$ cat config.mk
export PLATFORM = asap7
export DESIGN_NAME = bnn_layer_engine
export DESIGN_NICKNAME = d
export VERILOG_FILES = /design/src/rtl/bnn_pkg.sv /design/src/rtl/bnn_popcount.sv /design/src/rtl/bnn_layer_engine.sv
export SDC_FILE = /design/constraint.sdc
export NUM_CORES = 1
export LEC_CHECK = 0
export ABC_CLOCK_PERIOD_IN_PS = 1520
export BUFFER_PORTS_ARGS = -buffer_cell BUFx2_ASAP7_75t_R
export CAP_MARGIN = 10
export CELL_PAD_IN_SITES_DETAIL_PLACEMENT = 1
export CELL_PAD_IN_SITES_GLOBAL_PLACEMENT = 2
export CORE_UTILIZATION = 40
export CORNER = WC
export CTS_CLUSTER_DIAMETER = 50
export DETAILED_ROUTE_END_ITERATION = 8
export GPL_ROUTABILITY_DRIVEN = 0
export PLACE_DENSITY = 0.92
export SLEW_MARGIN = 10
export SYNTH_ARGS = -nofsm -noshare
export SYNTH_HDL_FRONTEND = slang
export SYNTH_HIERARCHICAL = 1
export SYNTH_MINIMUM_KEEP_SIZE = 0
export SYNTH_SLANG_ARGS = --single-unit
export TNS_END_PERCENT = 50
$ cat constraint.sdc
# times in ps, capacitances in fF
create_clock -name clk -period 1520 [get_ports clk]
set_clock_uncertainty 20 [all_clocks]
set_input_delay 152 -clock clk [delete_from_list [all_inputs] [get_ports clk]]
set_output_delay 152 -clock clk [all_outputs]
set_load 2 [all_outputs]
$ cat src/rtl/bnn_pkg.sv
// bnn_pkg -- shared definitions for the binary neural network layer engine.
//
// Contents:
//   bnn_state_e : controller states (IDLE, FETCH, DRAIN, STORE, DONE)
//   words_f     : number of RAM words per neuron input vector (in_len / lanes)
//   acc_w_f     : width of an unsigned counter able to hold 0..n
//   idx_w_f     : width of an index counting 0..count-1 (at least 1 bit)
//
// The optional runtime threshold of the engine is enabled with the
// BNN_THRESHOLD_EN macro (see bnn_layer_engine.sv).

package bnn_pkg;

   typedef enum logic [2:0] {
      IDLE  = 3'd0,
      FETCH = 3'd1,
      DRAIN = 3'd2,
      STORE = 3'd3,
      DONE  = 3'd4
   } bnn_state_e;

   function automatic int words_f(input int in_len, input int lanes);
      return in_len / lanes;
   endfunction

   function automatic int acc_w_f(input int n);
      return $clog2(n + 1);
   endfunction

   function automatic int idx_w_f(input int count);
      return (count > 1) ? $clog2(count) : 1;
   endfunction

endpackage

$ cat src/rtl/bnn_popcount.sv
// bnn_popcount -- combinational population count of a LANES-bit vector.
//
// Ports:
//   bits  in   LANES               vector to count
//   count out  acc_w_f(LANES)      number of ones in bits (0..LANES)

module bnn_popcount
   import bnn_pkg::*;
#(
   parameter int LANES = 8
) (
   input  logic [LANES-1:0]          bits,
   output logic [acc_w_f(LANES)-1:0] count
);

   localparam int CNT_W = acc_w_f(LANES);

   // Each lane widened to the full count width so the summing loop below
   // works on equally sized operands.
   logic [CNT_W-1:0] lane_cnt [LANES];

   for (genvar gi = 0; gi < LANES; gi++) begin : g_lane
      assign lane_cnt[gi] = CNT_W'(bits[gi]);
   end

   always_comb begin
      count = '0;
      for (int i = 0; i < LANES; i++) begin
         count = count + lane_cnt[i];
      end
   end

endmodule

$ cat src/rtl/bnn_layer_engine.sv
// bnn_layer_engine -- computes one fully connected binary layer.
// For each neuron n the input vector (input RAM) is XNOR-ed with the
// neuron's weight vector (weight RAM, neuron-major) LANES bits at a time,
// matches are counted, and the activation (signed sum >= threshold) is
// written to the output RAM at address n.
//
// Ports:
//   clk, rst                 clock (rising edge), asynchronous active-high reset
//   start                    run request, accepted only in IDLE
//   busy                     high in FETCH, DRAIN, STORE
//   done                     one-cycle pulse after the last neuron is stored
//   in_rd_en/in_addr/in_data input RAM read port (1-cycle latency)
//   w_rd_en/w_addr/w_data    weight RAM read port (1-cycle latency)
//   out_we/out_addr/out_bit  activation write port
//   thr                      signed threshold, present only with BNN_THRESHOLD_EN;
//                            captured when start is accepted
//
// Macro BNN_THRESHOLD_EN: adds port thr; otherwise the threshold is 0.

module bnn_layer_engine
   import bnn_pkg::*;
#(
   parameter int IN_LEN     = 1024,
   parameter int NEURONS    = 64,
   parameter int LANES      = 8,
   parameter int I_ADDR_LEN = 10,
   parameter int W_ADDR_LEN = 17,
   parameter int O_ADDR_LEN = 10
) (
   input  logic                  clk,
   input  logic                  rst,
   input  logic                  start,
   output logic                  busy,
   output logic                  done,
   output logic                  in_rd_en,
   output logic [I_ADDR_LEN-1:0] in_addr,
   input  logic [LANES-1:0]      in_data,
   output logic                  w_rd_en,
   output logic [W_ADDR_LEN-1:0] w_addr,
   input  logic [LANES-1:0]      w_data,
   output logic                  out_we,
   output logic [O_ADDR_LEN-1:0] out_addr,
   output logic                  out_bit
`ifdef BNN_THRESHOLD_EN
   ,
   input  logic signed [acc_w_f(IN_LEN):0] thr
`endif
);

   localparam int WORDS = words_f(IN_LEN, LANES);
   localparam int ACC_W = acc_w_f(IN_LEN);
   localparam int PC_W  = acc_w_f(LANES);
   localparam int K_W   = idx_w_f(WORDS);
   localparam int N_W   = idx_w_f(NEURONS);

   localparam logic [K_W-1:0] K_LAST = K_W'(WORDS - 1);
   localparam logic [N_W-1:0] N_LAST = N_W'(NEURONS - 1);

   if ((IN_LEN % LANES) != 0) begin : g_bad_len
      $error("bnn_layer_engine: IN_LEN must be a multiple of LANES");
   end

   bnn_state_e            state_reg, state_next;
   logic [K_W-1:0]        k_reg, k_next;
   logic [N_W-1:0]        n_reg, n_next;
   // Weight address runs n*WORDS+k; since words are fetched in order across
   // neurons it is simply a running counter, no multiplier needed.
   logic [W_ADDR_LEN-1:0] w_ptr_reg, w_ptr_next;
   logic [ACC_W-1:0]      acc_reg;
   logic                  rd_pend_reg;   // a read was issued last cycle
   logic                  acc_clr;
   logic                  act_bit;

   logic [LANES-1:0]      match_bits;
   logic [PC_W-1:0]       match_cnt;

   assign match_bits = ~(in_data ^ w_data);

   bnn_popcount #(
      .LANES (LANES)
   ) u_popcount (
      .bits  (match_bits),
      .count (match_cnt)
   );

   // Activation decision on the completed match count.
`ifdef BNN_THRESHOLD_EN
   localparam logic signed [ACC_W+1:0] IN_LEN_S = (ACC_W+2)'(IN_LEN);

   logic signed [ACC_W:0]   thr_reg;
   logic signed [ACC_W+1:0] sum_s;
   logic signed [ACC_W+1:0] thr_ext;

   assign sum_s   = $signed({1'b0, acc_reg, 1'b0}) - IN_LEN_S;
   assign thr_ext = {thr_reg[ACC_W], thr_reg};
   assign act_bit = (sum_s >= thr_ext);

   always_ff @(posedge clk or posedge rst) begin
      if (rst) begin
         thr_reg <= '0;
      end else if ((state_reg == IDLE) && start) begin
         thr_reg <= thr;
      end
   end
`else
   localparam logic [ACC_W:0] IN_LEN_U = (ACC_W+1)'(IN_LEN);

   // 2*matches >= IN_LEN is the same as signed sum >= 0; ties give 1.
   assign act_bit = ({acc_reg, 1'b0} >= IN_LEN_U);
`endif

   always_ff @(posedge clk or posedge rst) begin
      if (rst) begin
         state_reg   <= IDLE;
         k_reg       <= '0;
         n_reg       <= '0;
         w_ptr_reg   <= '0;
         acc_reg     <= '0;
         rd_pend_reg <= 1'b0;
      end else begin
         state_reg   <= state_next;
         k_reg       <= k_next;
         n_reg       <= n_next;
         w_ptr_reg   <= w_ptr_next;
         rd_pend_reg <= (state_reg == FETCH);
         // RAM data arrives one cycle after the address, so accumulation
         // trails the fetch by one cycle and finishes in DRAIN.
         if (acc_clr) begin
            acc_reg <= '0;
         end else if (rd_pend_reg) begin
            acc_reg <= acc_reg + ACC_W'(match_cnt);
         end
      end
   end

   always_comb begin
      state_next = state_reg;
      k_next     = k_reg;
      n_next     = n_reg;
      w_ptr_next = w_ptr_reg;
      acc_clr    = 1'b0;
      busy       = 1'b0;
      done       = 1'b0;
      in_rd_en   = 1'b0;
      w_rd_en    = 1'b0;
      out_we     = 1'b0;
      out_bit    = 1'b0;
      in_addr    = '0;
      w_addr     = '0;
      out_addr   = '0;

      unique case (state_reg)
         IDLE: begin
            if (start) begin
               state_next = FETCH;
               k_next     = '0;
               n_next     = '0;
               w_ptr_next = '0;
               acc_clr    = 1'b1;
            end
         end
         FETCH: begin
            busy       = 1'b1;
            in_rd_en   = 1'b1;
            w_rd_en    = 1'b1;
            in_addr    = I_ADDR_LEN'(k_reg);
            w_addr     = w_ptr_reg;
            w_ptr_next = w_ptr_reg + W_ADDR_LEN'(1);
            if (k_reg == K_LAST) begin
               k_next     = '0;
               state_next = DRAIN;
            end else begin
               k_next = k_reg + K_W'(1);
            end
         end
         DRAIN: begin
            busy       = 1'b1;
            state_next = STORE;
         end
         STORE: begin
            busy     = 1'b1;
            out_we   = 1'b1;
            out_addr = O_ADDR_LEN'(n_reg);
            out_bit  = act_bit;
            acc_clr  = 1'b1;
            if (n_reg == N_LAST) begin
               state_next = DONE;
            end else begin
               n_next     = n_reg + N_W'(1);
               state_next = FETCH;
            end
         end
         DONE: begin
            done       = 1'b1;
            state_next = IDLE;
         end
         default: begin
            state_next = IDLE;
         end
      endcase
   end

endmodule

### Word level (Yosys, flattened, before mapping)

Index checks and enable logic that the tools add are counted.

* bits in registers: 45
* input bits: 19
* output and inout port bits: 43
* word-level logic and storage cells: 61

* add/subtract/negate cells: 11
* magnitude comparators: 1
* equality and inequality tests: 9
* mux-type cells: 24
* bitwise logic cells: 2
* reduce and logical (&&, ||, !) cells: 8

Operators with widths (count)
* two-way mux 17 bit: 2
* one-hot mux 17 bit (2 select lines): 1
* adder 4 x 1 -> 4 bit: 6
* two-way mux 11 bit: 2
* two-way mux 7 bit: 3
* two-way mux 6 bit: 3
* adder 17 x 1 -> 17 bit, second input constant: 1
* one-hot mux 7 bit (2 select lines): 1
* greater-or-equal comparator 12 x 11 -> 1 bit, second input constant: 1
* one-hot mux 3 bit (4 select lines): 1
* one-hot mux 6 bit (2 select lines): 1
* adder 11 x 4 -> 11 bit: 1
* two-way mux 3 bit: 3
* inverter 8 bit: 1
* bitwise XOR 8 bit: 1
* adder 7 x 1 -> 7 bit, second input constant: 1
* equality test 7 bit, second input constant: 1
* adder 6 x 1 -> 6 bit, second input constant: 1
* equality test 3 x 2 -> 1 bit, second input constant: 2
* equality test 6 bit, second input constant: 1
* two-way mux 1 bit: 6
* nonzero test 2 bit: 3
* != test 2 bit, second input constant: 2
* AND reduction 2 bit: 2
* other kinds (8): 8

### Logic depth before layout (Yosys ltp)

Gate-level depths: netlist of run 1.

* word-level depth: 12
* depth in mapped cells: 18
* mapped depth without buffers: 16

### Hierarchy

Netlist of run 1, hierarchy kept.

By module, submodules not included
* bnn_layer_engine: instances 1, cells each 300, area an instance 42.034 um2, seq. area each 17.059 um2
* bnn_popcount: instances 1, cells each 22, area an instance 2.274 um2, seq. area each 0.000 um2

### Least setup slack after synthesis of run 1

Ideal clock, no wire load.

* path kind: input port to flip-flop
* start point: in w_data[1]
* end point: reg acc_reg[10]
* library setup time: 34.1 ps
* data arrival time: 940.7 ps
* required time: 1465.9 ps
* setup slack: 525.2 ps
* stages on the path: 16
* path buffers: 0
* path through: XNOR2x2 -> INVx1 -> FAx1 -> INVx1 -> FAx1 -> INVx1 -> FAx1 -> XOR2x2 -> INVx1 -> OR2x2 -> FAx1 -> OR2x2 -> AO221x1 -> AND4x1 -> AND5x1 -> OA21x2

* cells in the longest elaborated chain, start to end: 12

Ends and longest elaborated chain
* start, declared: RTL line bnn_layer_engine.sv:40 `input logic [LANES-1:0] w_data,`
* bitwise XOR 8 bit: RTL line bnn_layer_engine.sv:77 `assign match_bits = ~(in_data ^ w_data);`
* inverter 8 bit: RTL line bnn_layer_engine.sv:77
* adder 1 x 1 -> 2 bit: RTL line bnn_popcount.sv:29 `count = count + lane_cnt[i];`
* adder 4 x 1 -> 4 bit (6 in a row): RTL line bnn_popcount.sv:29
* via match_cnt[0]: RTL line bnn_layer_engine.sv:75 `logic [PC_W-1:0] match_cnt;`
* adder 11 x 4 -> 11 bit: RTL line bnn_layer_engine.sv:131 `acc_reg <= acc_reg + ACC_W'(match_cnt);`
* two-way mux 11 bit: RTL line bnn_layer_engine.sv:130 `end else if (rd_pend_reg) begin`
* two-way mux 11 bit: RTL line bnn_layer_engine.sv:128 `if (acc_clr) begin`
* end signal, assigned: RTL line bnn_layer_engine.sv:131
* end, declared: RTL line bnn_layer_engine.sv:69 `logic [ACC_W-1:0] acc_reg;`

The timed path passes the listed nets, and every way through them passes these cells. The select of a mux whose other input is x is not followed.
A chain may end at the register's enable or synchronous reset.

### Final worst setup path of run 1

* start point: in in_data[1]
* end point: reg acc_reg[10]

* cells in the longest elaborated chain, start to end: 12

Ends and longest elaborated chain
* start, declared: RTL line bnn_layer_engine.sv:37 `input logic [LANES-1:0] in_data,`
* bitwise XOR 8 bit: RTL line bnn_layer_engine.sv:77
* inverter 8 bit: RTL line bnn_layer_engine.sv:77
* via match_bits[1]: RTL line bnn_layer_engine.sv:74 `logic [LANES-1:0] match_bits;`
* adder 1 x 1 -> 2 bit: RTL line bnn_popcount.sv:29
* adder 4 x 1 -> 4 bit (6 in a row): RTL line bnn_popcount.sv:29
* via match_cnt[1]: RTL line bnn_layer_engine.sv:75
* adder 11 x 4 -> 11 bit: RTL line bnn_layer_engine.sv:131
* two-way mux 11 bit: RTL line bnn_layer_engine.sv:130
* two-way mux 11 bit: RTL line bnn_layer_engine.sv:128

The timed path passes the listed nets, and every way through them passes these cells. The select of a mux whose other input is x is not followed.

==> out/metrics.cfg, run 1 <==
[layout]
antennaDiodeCount=0
fin_cells=489
area_growth_pct=16.6
nNetsFinal=436
n_fill_cell=751
drive_above_1_share=0.341
largest_reg_flops=17

[floorplan]
core_sq_um=107
die_y_um=12.5
dieArea_sq_um=157
io_pins=62
rows=38
initial_core_util=0.412
die_w_um=12.5

[clock_network]
postCtsSetupBuffers=0
cts.sinks=45
clk_path_buf_depth=2
ctsRootBufferMaster=BUFx2
insertion_delay_ps=83
cts_resized=0
htree_levels=2
cts_made_buffers=5
cts_hold_buffers=0
clkTransAtPathRegs_ps=63
tritoncts=built

[sta]
finalHoldViolCount=0
period_minus_slack_ps=973
grt_setup_unrepaired=no
worst_pin_slew_ps=242
fmaxAchievable_mhz=1030
period_share=0.640
setup_slack_ps=547
slew_viol_final=0
final.setup.tns_ps=0
finalSetupViolations=0
max-slew-margin-rel=0.245

[worst_setup_path]
endpoint_kind=flip-flop
worst_setup_path_start_kind=input pin
crit_type=in2reg
cp_max_fo=3
cp.arrival_ps=1005
worstPathRequired_ps=1552

[worst_hold_path]
worstHoldPathType=reg2reg

[placed_design]
io_buffers=54
dp_hpwl_um=649
post-place-ws_ps=452
dp_cells=481

[power_and_ir_drop]
power_density_mw_per_mm2=2370
irDropWorstVdd_v=0.000773
power.leakage_nw=532

[yosys]
syn_area_sq_um=44.3
synth_flop_cell=DFFASRHQNx1
synth_common_cells=DFFASRHQNx1 (45), INVx1 (36), NOR2x1 (34), AND2x2 (22)
synth.avg_cell_area_sq_um=0.138
ys_async_sr_fraction=1.00
yosys_warnings=33
synth.most_common_cell=DFFASRHQNx1
synth_cell_types=39
ys_ff_latch=45
synthCells=322
synth_top_area_frac=0.385
yosysSeqAreaShare=0.385
synth_top_area_cell=DFFASRHQNx1
synth_area_leaders=DFFASRHQNx1 (38%), NOR2x1 (6.7%), XNOR2x2 (6.2%)

[job]
drv_cap=0

[global_routing]
grt_pass1_vias=2946
grt_usage=0.0663
grt_max_degree=25
grt_first_pass_wirelength_um=1350
grt_overflow=0

[detailed_routing]
dr.pass1.iters=3
routed_via_density=6.18
wl_um=823
drt_iter0_drc=43
wire_per_inst_um=1.68
drc=0
postRouteAntennaNets=0
vias=3022

[outcome]
status=finished clean

-- critical path: stages --
cell     delay [ps]
BUFx2            24
XNOR2x2          43
INVx1            17
FAx1             93
INVx1            27
FAx1             73
INVx1            27
FAx1             49
FAx1            108
XNOR2x2          57
INVx1            25
FAx1             58
OR2x2            55
AO221x1          39
AND4x1           58
AND5x1           65
OA21x2           33
-- final cells by class --
class                   count  area [sq um]  share of cell area
tie cells                  52          2.27              0.0440
inverters                  39          1.78              0.0344
clock buffers               7         0.612              0.0119
repair buffers             55          4.01              0.0776
flip-flops and latches     45          17.1               0.330
clock inverters             1        0.0729             0.00141
well taps                  76          2.22              0.0429
multi-input cells         214          23.6               0.457
-- cells in the final DEF, fill, tap and decap left out, drive strengths merged, types with 2 or more instances in the layout --
master	netlist	final
AND3	17	17
TIELO	1	7
XNOR2	19	19
AOI21	11	11
OR2	10	10
OA31	2	2
AND4	5	5
AO221	2	2
TIEHI	1	45
OAI21	12	12
AO21	13	13
NOR2	35	35
OR3	15	15
XOR2	7	7
OR4	10	10
NAND2	7	7
DFFASRHQN	45	45
AND2	24	24
INV	39	40
OA21	5	5
OR5	3	3
FA	5	5
OA211	5	5
BUF	22	62
-- metal layers --
metal	GRT usage	wire length, um	share of wire	vias up
M3	0.141	416	0.51	135
M7	0	0	0	-
M6	0	0	0	0
M4	0.0253	72	0.087	28
M1	-	-	-	1163
M2	0.140	305	0.37	1696
M5	0.0172	29	0.035	0
-- through the flow --
step	power, W	hold slack [ps]	instance area [sq um]	utilization
floorplan	0.000101	73.4	46.5	-
global placement	0.000109	79.2	51.0	0.474
detailed placement	0.000110	80.7	51.0	0.474
CTS	0.000123	74.6	51.6	0.480
global route	0.000128	71.7	51.6	0.480
finish	0.000122	76.1	51.6	0.480
-- kinds of logic (layout without fill, tap and decap cells) --
family / after synthesis / after routing / share of synthesized area
XOR/XNOR: 26 / 26 / 0.0948
AO/OA/AOI/OAI: 54 / 54 / 0.146
AND/OR/NAND/NOR: 128 / 128 / 0.266
other: 2 / 52 / 0.00197
buffers and inverters: 61 / 102 / 0.0800
adder cells (fa/ha/maj): 6 / 6 / 0.0260
flip-flops: 45 / 45 / 0.385
-- final timing paths --
path / slack (ps) / to / cells past startpoint / from
max in group asynchronous: 1231 / acc_reg[8]$_DFFE_PP0P_ / 3 / rst
setup / recovery: 547 / acc_reg[10]$_DFFE_PP0P_ / 17 / in_data[1]
setup reg to reg: 984 / acc_reg[4]$_DFFE_PP0P_ / 4 / state_reg[0]$_DFFE_PP0P_
hold / removal: 76 / n_reg[0]$_DFFE_PP0P_ / 1 / n_reg[0]$_DFFE_PP0P_
min in group asynchronous: 76 / k_reg[0]$_DFFE_PP0P_ / 2 / rst
hold reg to reg: 76 / n_reg[0]$_DFFE_PP0P_ / 1 / n_reg[0]$_DFFE_PP0P_
-- where the power goes --
part	total [W]	switching [W]	leakage, nW	internal (W)
registers	0.0000401	0.00000898	94.3	0.0000310
clock network	0.0000136	0.00000852	10.0	0.00000510
logic	0.0000688	0.0000326	427	0.0000357
No activity file was read; power rests on OpenSTA's default activity.
==> run 2, diff against run 1 <==
--- a/config.mk
+++ b/config.mk
@@ -5,17 +5,17 @@
 export SDC_FILE = /design/constraint.sdc
 export NUM_CORES = 1
 export LEC_CHECK = 0
-export ABC_CLOCK_PERIOD_IN_PS = 1520
+export ABC_CLOCK_PERIOD_IN_PS = 900
 export BUFFER_PORTS_ARGS = -buffer_cell BUFx2_ASAP7_75t_R
 export CAP_MARGIN = 10
 export CELL_PAD_IN_SITES_DETAIL_PLACEMENT = 1
 export CELL_PAD_IN_SITES_GLOBAL_PLACEMENT = 2
-export CORE_UTILIZATION = 40
+export CORE_UTILIZATION = 37
 export CORNER = WC
 export CTS_CLUSTER_DIAMETER = 50
 export DETAILED_ROUTE_END_ITERATION = 8
 export GPL_ROUTABILITY_DRIVEN = 0
-export PLACE_DENSITY = 0.92
+export PLACE_DENSITY = 0.86
 export SLEW_MARGIN = 10
 export SYNTH_ARGS = -nofsm -noshare
 export SYNTH_HDL_FRONTEND = slang
==> constraint.sdc (replaced) <==
# times in ps, capacitances in fF
create_clock -name clk -period 900 [get_ports clk]
set_clock_uncertainty 20 [all_clocks]
set_input_delay 90 -clock clk [delete_from_list [all_inputs] [get_ports clk]]
set_output_delay 90 -clock clk [all_outputs]
set_load 2 [all_outputs]
==> out/metrics.cfg, run 2 (same netlist as run 1, synthesis figures left out) <==
[worst_setup_path]
worstPathRequired_ps=934  ; was 1552 ps
r2r-end=acc_reg[0]$_DFFE_PP0P_  ; was acc_reg[4]$_DFFE_PP0P_
worst_setup_path_start_kind=input pin  ; unchanged
cp.depth=19  ; was 17
rr_worst_depth=4  ; unchanged
crit_type=in2reg  ; unchanged
cp-startpoint=w_data[3]  ; was in_data[1]
crit_end=acc_reg[6]$_DFFE_PP0P_  ; was acc_reg[10]$_DFFE_PP0P_
crit_family=adder cells  ; unchanged
reg2reg_from=state_reg[0]$_DFFE_PP0P_  ; unchanged
path_cells=BUFx12f, XNOR2x2, INVx2, FAx1, INVx1, FAx1, INVx1, FAx1, BUFx3, XOR2x2, INVx2, OR2x2, FAx1, OR2x2, AO221x1, AND4x1, BUFx2, XNOR2x2, AND2x2  ; was BUFx2, XNOR2x2, INVx1, FAx1, INVx1, FAx1, INVx1, FAx1, FAx1, XNOR2x2, INVx1, FAx1, OR2x2, AO221x1, AND4x1, AND5x1, OA21x2
cp.arrival_ps=908  ; was 1005 ps
cp_max_fo=3  ; unchanged
endpoint_kind=flip-flop  ; unchanged
crit_top_cell=FAx1  ; unchanged
r2r_slack_ps=380  ; was 984 ps
cp_slowest_stage_delay_ps=94  ; was 108 ps
cp_num_buf_inv=7  ; was 5
crit_path_top_delay_cell=FAx1  ; unchanged

[clock_network]
insertion_delay_ps=81  ; was 83 ps
clk_path_buf_depth=2  ; unchanged
cts.sinks=45  ; unchanged
ctsRootBufferMaster=BUFx4  ; was BUFx2
htree_levels=2  ; unchanged
cts_made_buffers=5  ; unchanged
tritoncts=built  ; unchanged
clkTransAtPathRegs_ps=38  ; was 63 ps

[sta]
period_minus_slack_ps=874
period_share=0.971
finalSetupViolations=0  ; unchanged
fmaxAchievable_mhz=1140
finalHoldViolCount=0  ; unchanged
grt_setup_unrepaired=yes  ; was no
worst_pin_slew_ps=242  ; about the same
slew_viol_final=0  ; unchanged
max-slew-margin-rel=0.245  ; about the same

[layout]
layout_commonest_cell=BUFx2  ; unchanged
regArea_sq_um=17.1  ; unchanged
fin_area_sq_um=53.9  ; was 51.6 sq um
most-common-layout-cells=BUFx2 (63), DFFASRHQNx1 (45), TIEHIx1 (45)  ; was BUFx2 (61), DFFASRHQNx1 (45), TIEHIx1 (45)
fin_cells=510  ; was 489
finish.utilization=0.457  ; was 0.480
largest_reg_flops=17  ; unchanged
antennaDiodeCount=0  ; unchanged
n_fill_cell=773  ; was 751
area_growth_pct=21.6  ; was 16.6%
drive_above_1_share=0.379  ; was 0.341
multiInputGateArea_sq_um=23.6  ; unchanged
nNetsFinal=453  ; was 436

[power_and_ir_drop]
irDropWorstVdd_v=0.00170  ; was 0.000773 V
power_density_mw_per_mm2=4230  ; was 2370 mW/mm^2
power.leakage_nw=580  ; was 532 nW

[floorplan]
die_y_um=12.9  ; was 12.5 um
die_w_um=12.9  ; was 12.5 um
dieArea_sq_um=168  ; was 157 sq um
initial_core_util=0.376  ; was 0.412
core_sq_um=118  ; was 107 sq um
io_pins=62  ; unchanged
rows=40  ; was 38

[detailed_routing]
wl_m4_um=64  ; was 72 um
routed-wl-m3_um=441  ; was 416 um
routed_via_density=6.00  ; was 6.18
wl_um=837  ; was 823 um
postRouteAntennaNets=0  ; unchanged
drt_iter0_drc=52  ; was 43
vias=3060  ; was 3,022
drt-m2-wl_um=305  ; unchanged
drc=0  ; unchanged
wire_per_inst_um=1.64  ; was 1.68 um
dr.pass1.iters=2  ; was 3

[placed_design]
place_area_sq_um=52.1  ; was 51.0 sq um
io_buffers=54  ; unchanged
dp_cells=496  ; was 481
dp_hpwl_um=643  ; was 649 um

[global_routing]
grt_max_degree=37  ; was 25
grt_overflow=0  ; unchanged
grt_pass1_vias=3192  ; was 2,946
grt_usage=0.0625  ; was 0.0663
grt_first_pass_wirelength_um=1390  ; was 1350 um

[outcome]
status=finished clean  ; unchanged

[worst_hold_path]
worstHoldPathType=in2async  ; was reg2reg

[job]
drv_cap=0  ; unchanged

## run 2: changes by cell type in the layout (fill, tap and decap cells not counted), sizes merged
cell,change
BUF,+18
INV,-1
## run 2: area by class of cell
| class | count | area share |
|---|---|---|
| multi-input cells | 214 | 0.438 |
| flip-flops and latches | 45 | 0.317 |
| repair buffers | 72 | 0.107 |
| well taps | 80 | 0.0433 |
| tie cells | 52 | 0.0422 |
| inverters | 39 | 0.0344 |
| clock buffers | 8 | 0.0184 |
## run 2: layer usage
layer | up-vias | global-route usage | part of all wire
M2 | 1723 | 0.129 | 0.36
M3 | 111 | 0.140 | 0.53
M6 | 0 | 0 | 0
M7 | - | 0 | 0
M1 | 1196 | - | -
M5 | 0 | 0.0119 | 0.031
M4 | 30 | 0.0215 | 0.076
## run 2: worst min-delay path, delay by kind of cell
| family | cells | cell delay (ps) |
|---|---|---|
| buf+inv | 3 | 82 |
## run 2: worst min-delay path by stage
stage | from | to | slack (ps)
finish | rst | acc_reg[0]$_DFFE_PP0P_ | 22
global route | rst | acc_reg[0]$_DFFE_PP0P_ | 21
CTS | rst | acc_reg[0]$_DFFE_PP0P_ | 23
detailed placement | n_reg[0]$_DFFE_PP0P_ | n_reg[0]$_DFFE_PP0P_ | 79
global placement | n_reg[0]$_DFFE_PP0P_ | n_reg[0]$_DFFE_PP0P_ | 77
floorplan | n_reg[0]$_DFFE_PP0P_ | n_reg[0]$_DFFE_PP0P_ | 73
## run 2: metrics by stage
stage | worst slack, ps | power [W] | TNS (ps) | hold slack, ps
floorplan | -14.3 | 0.000171 | -24.7 | 73.4
global placement | -56.9 | 0.000192 | -274 | 77.3
detailed placement | -76.5 | 0.000194 | -435 | 79.2
CTS | 7.53 | 0.000224 | 0 | 22.6
global route | -16.6 | 0.000237 | -37.2 | 20.9
finish | 25.7 | 0.000228 | 0 | 22.3
## run 2: report_power, final
group / switching [W] / total [W] / internal [W] / leakage [nW]
Clock: 0.0000147 / 0.0000307 / 0.0000160 / 17.7
Combinational: 0.0000590 / 0.000129 / 0.0000697 / 468
Sequential: 0.0000152 / 0.0000677 / 0.0000525 / 94.3
Total: 0.0000889 / 0.000228 / 0.000138 / 580
## run 2: timing repair
item                       CTS  global route
hold endpoints to repair     9             0
gates resized for setup      0            12
setup buffers                0             5
hold buffers                 1             0
setup endpoints to repair    0             7
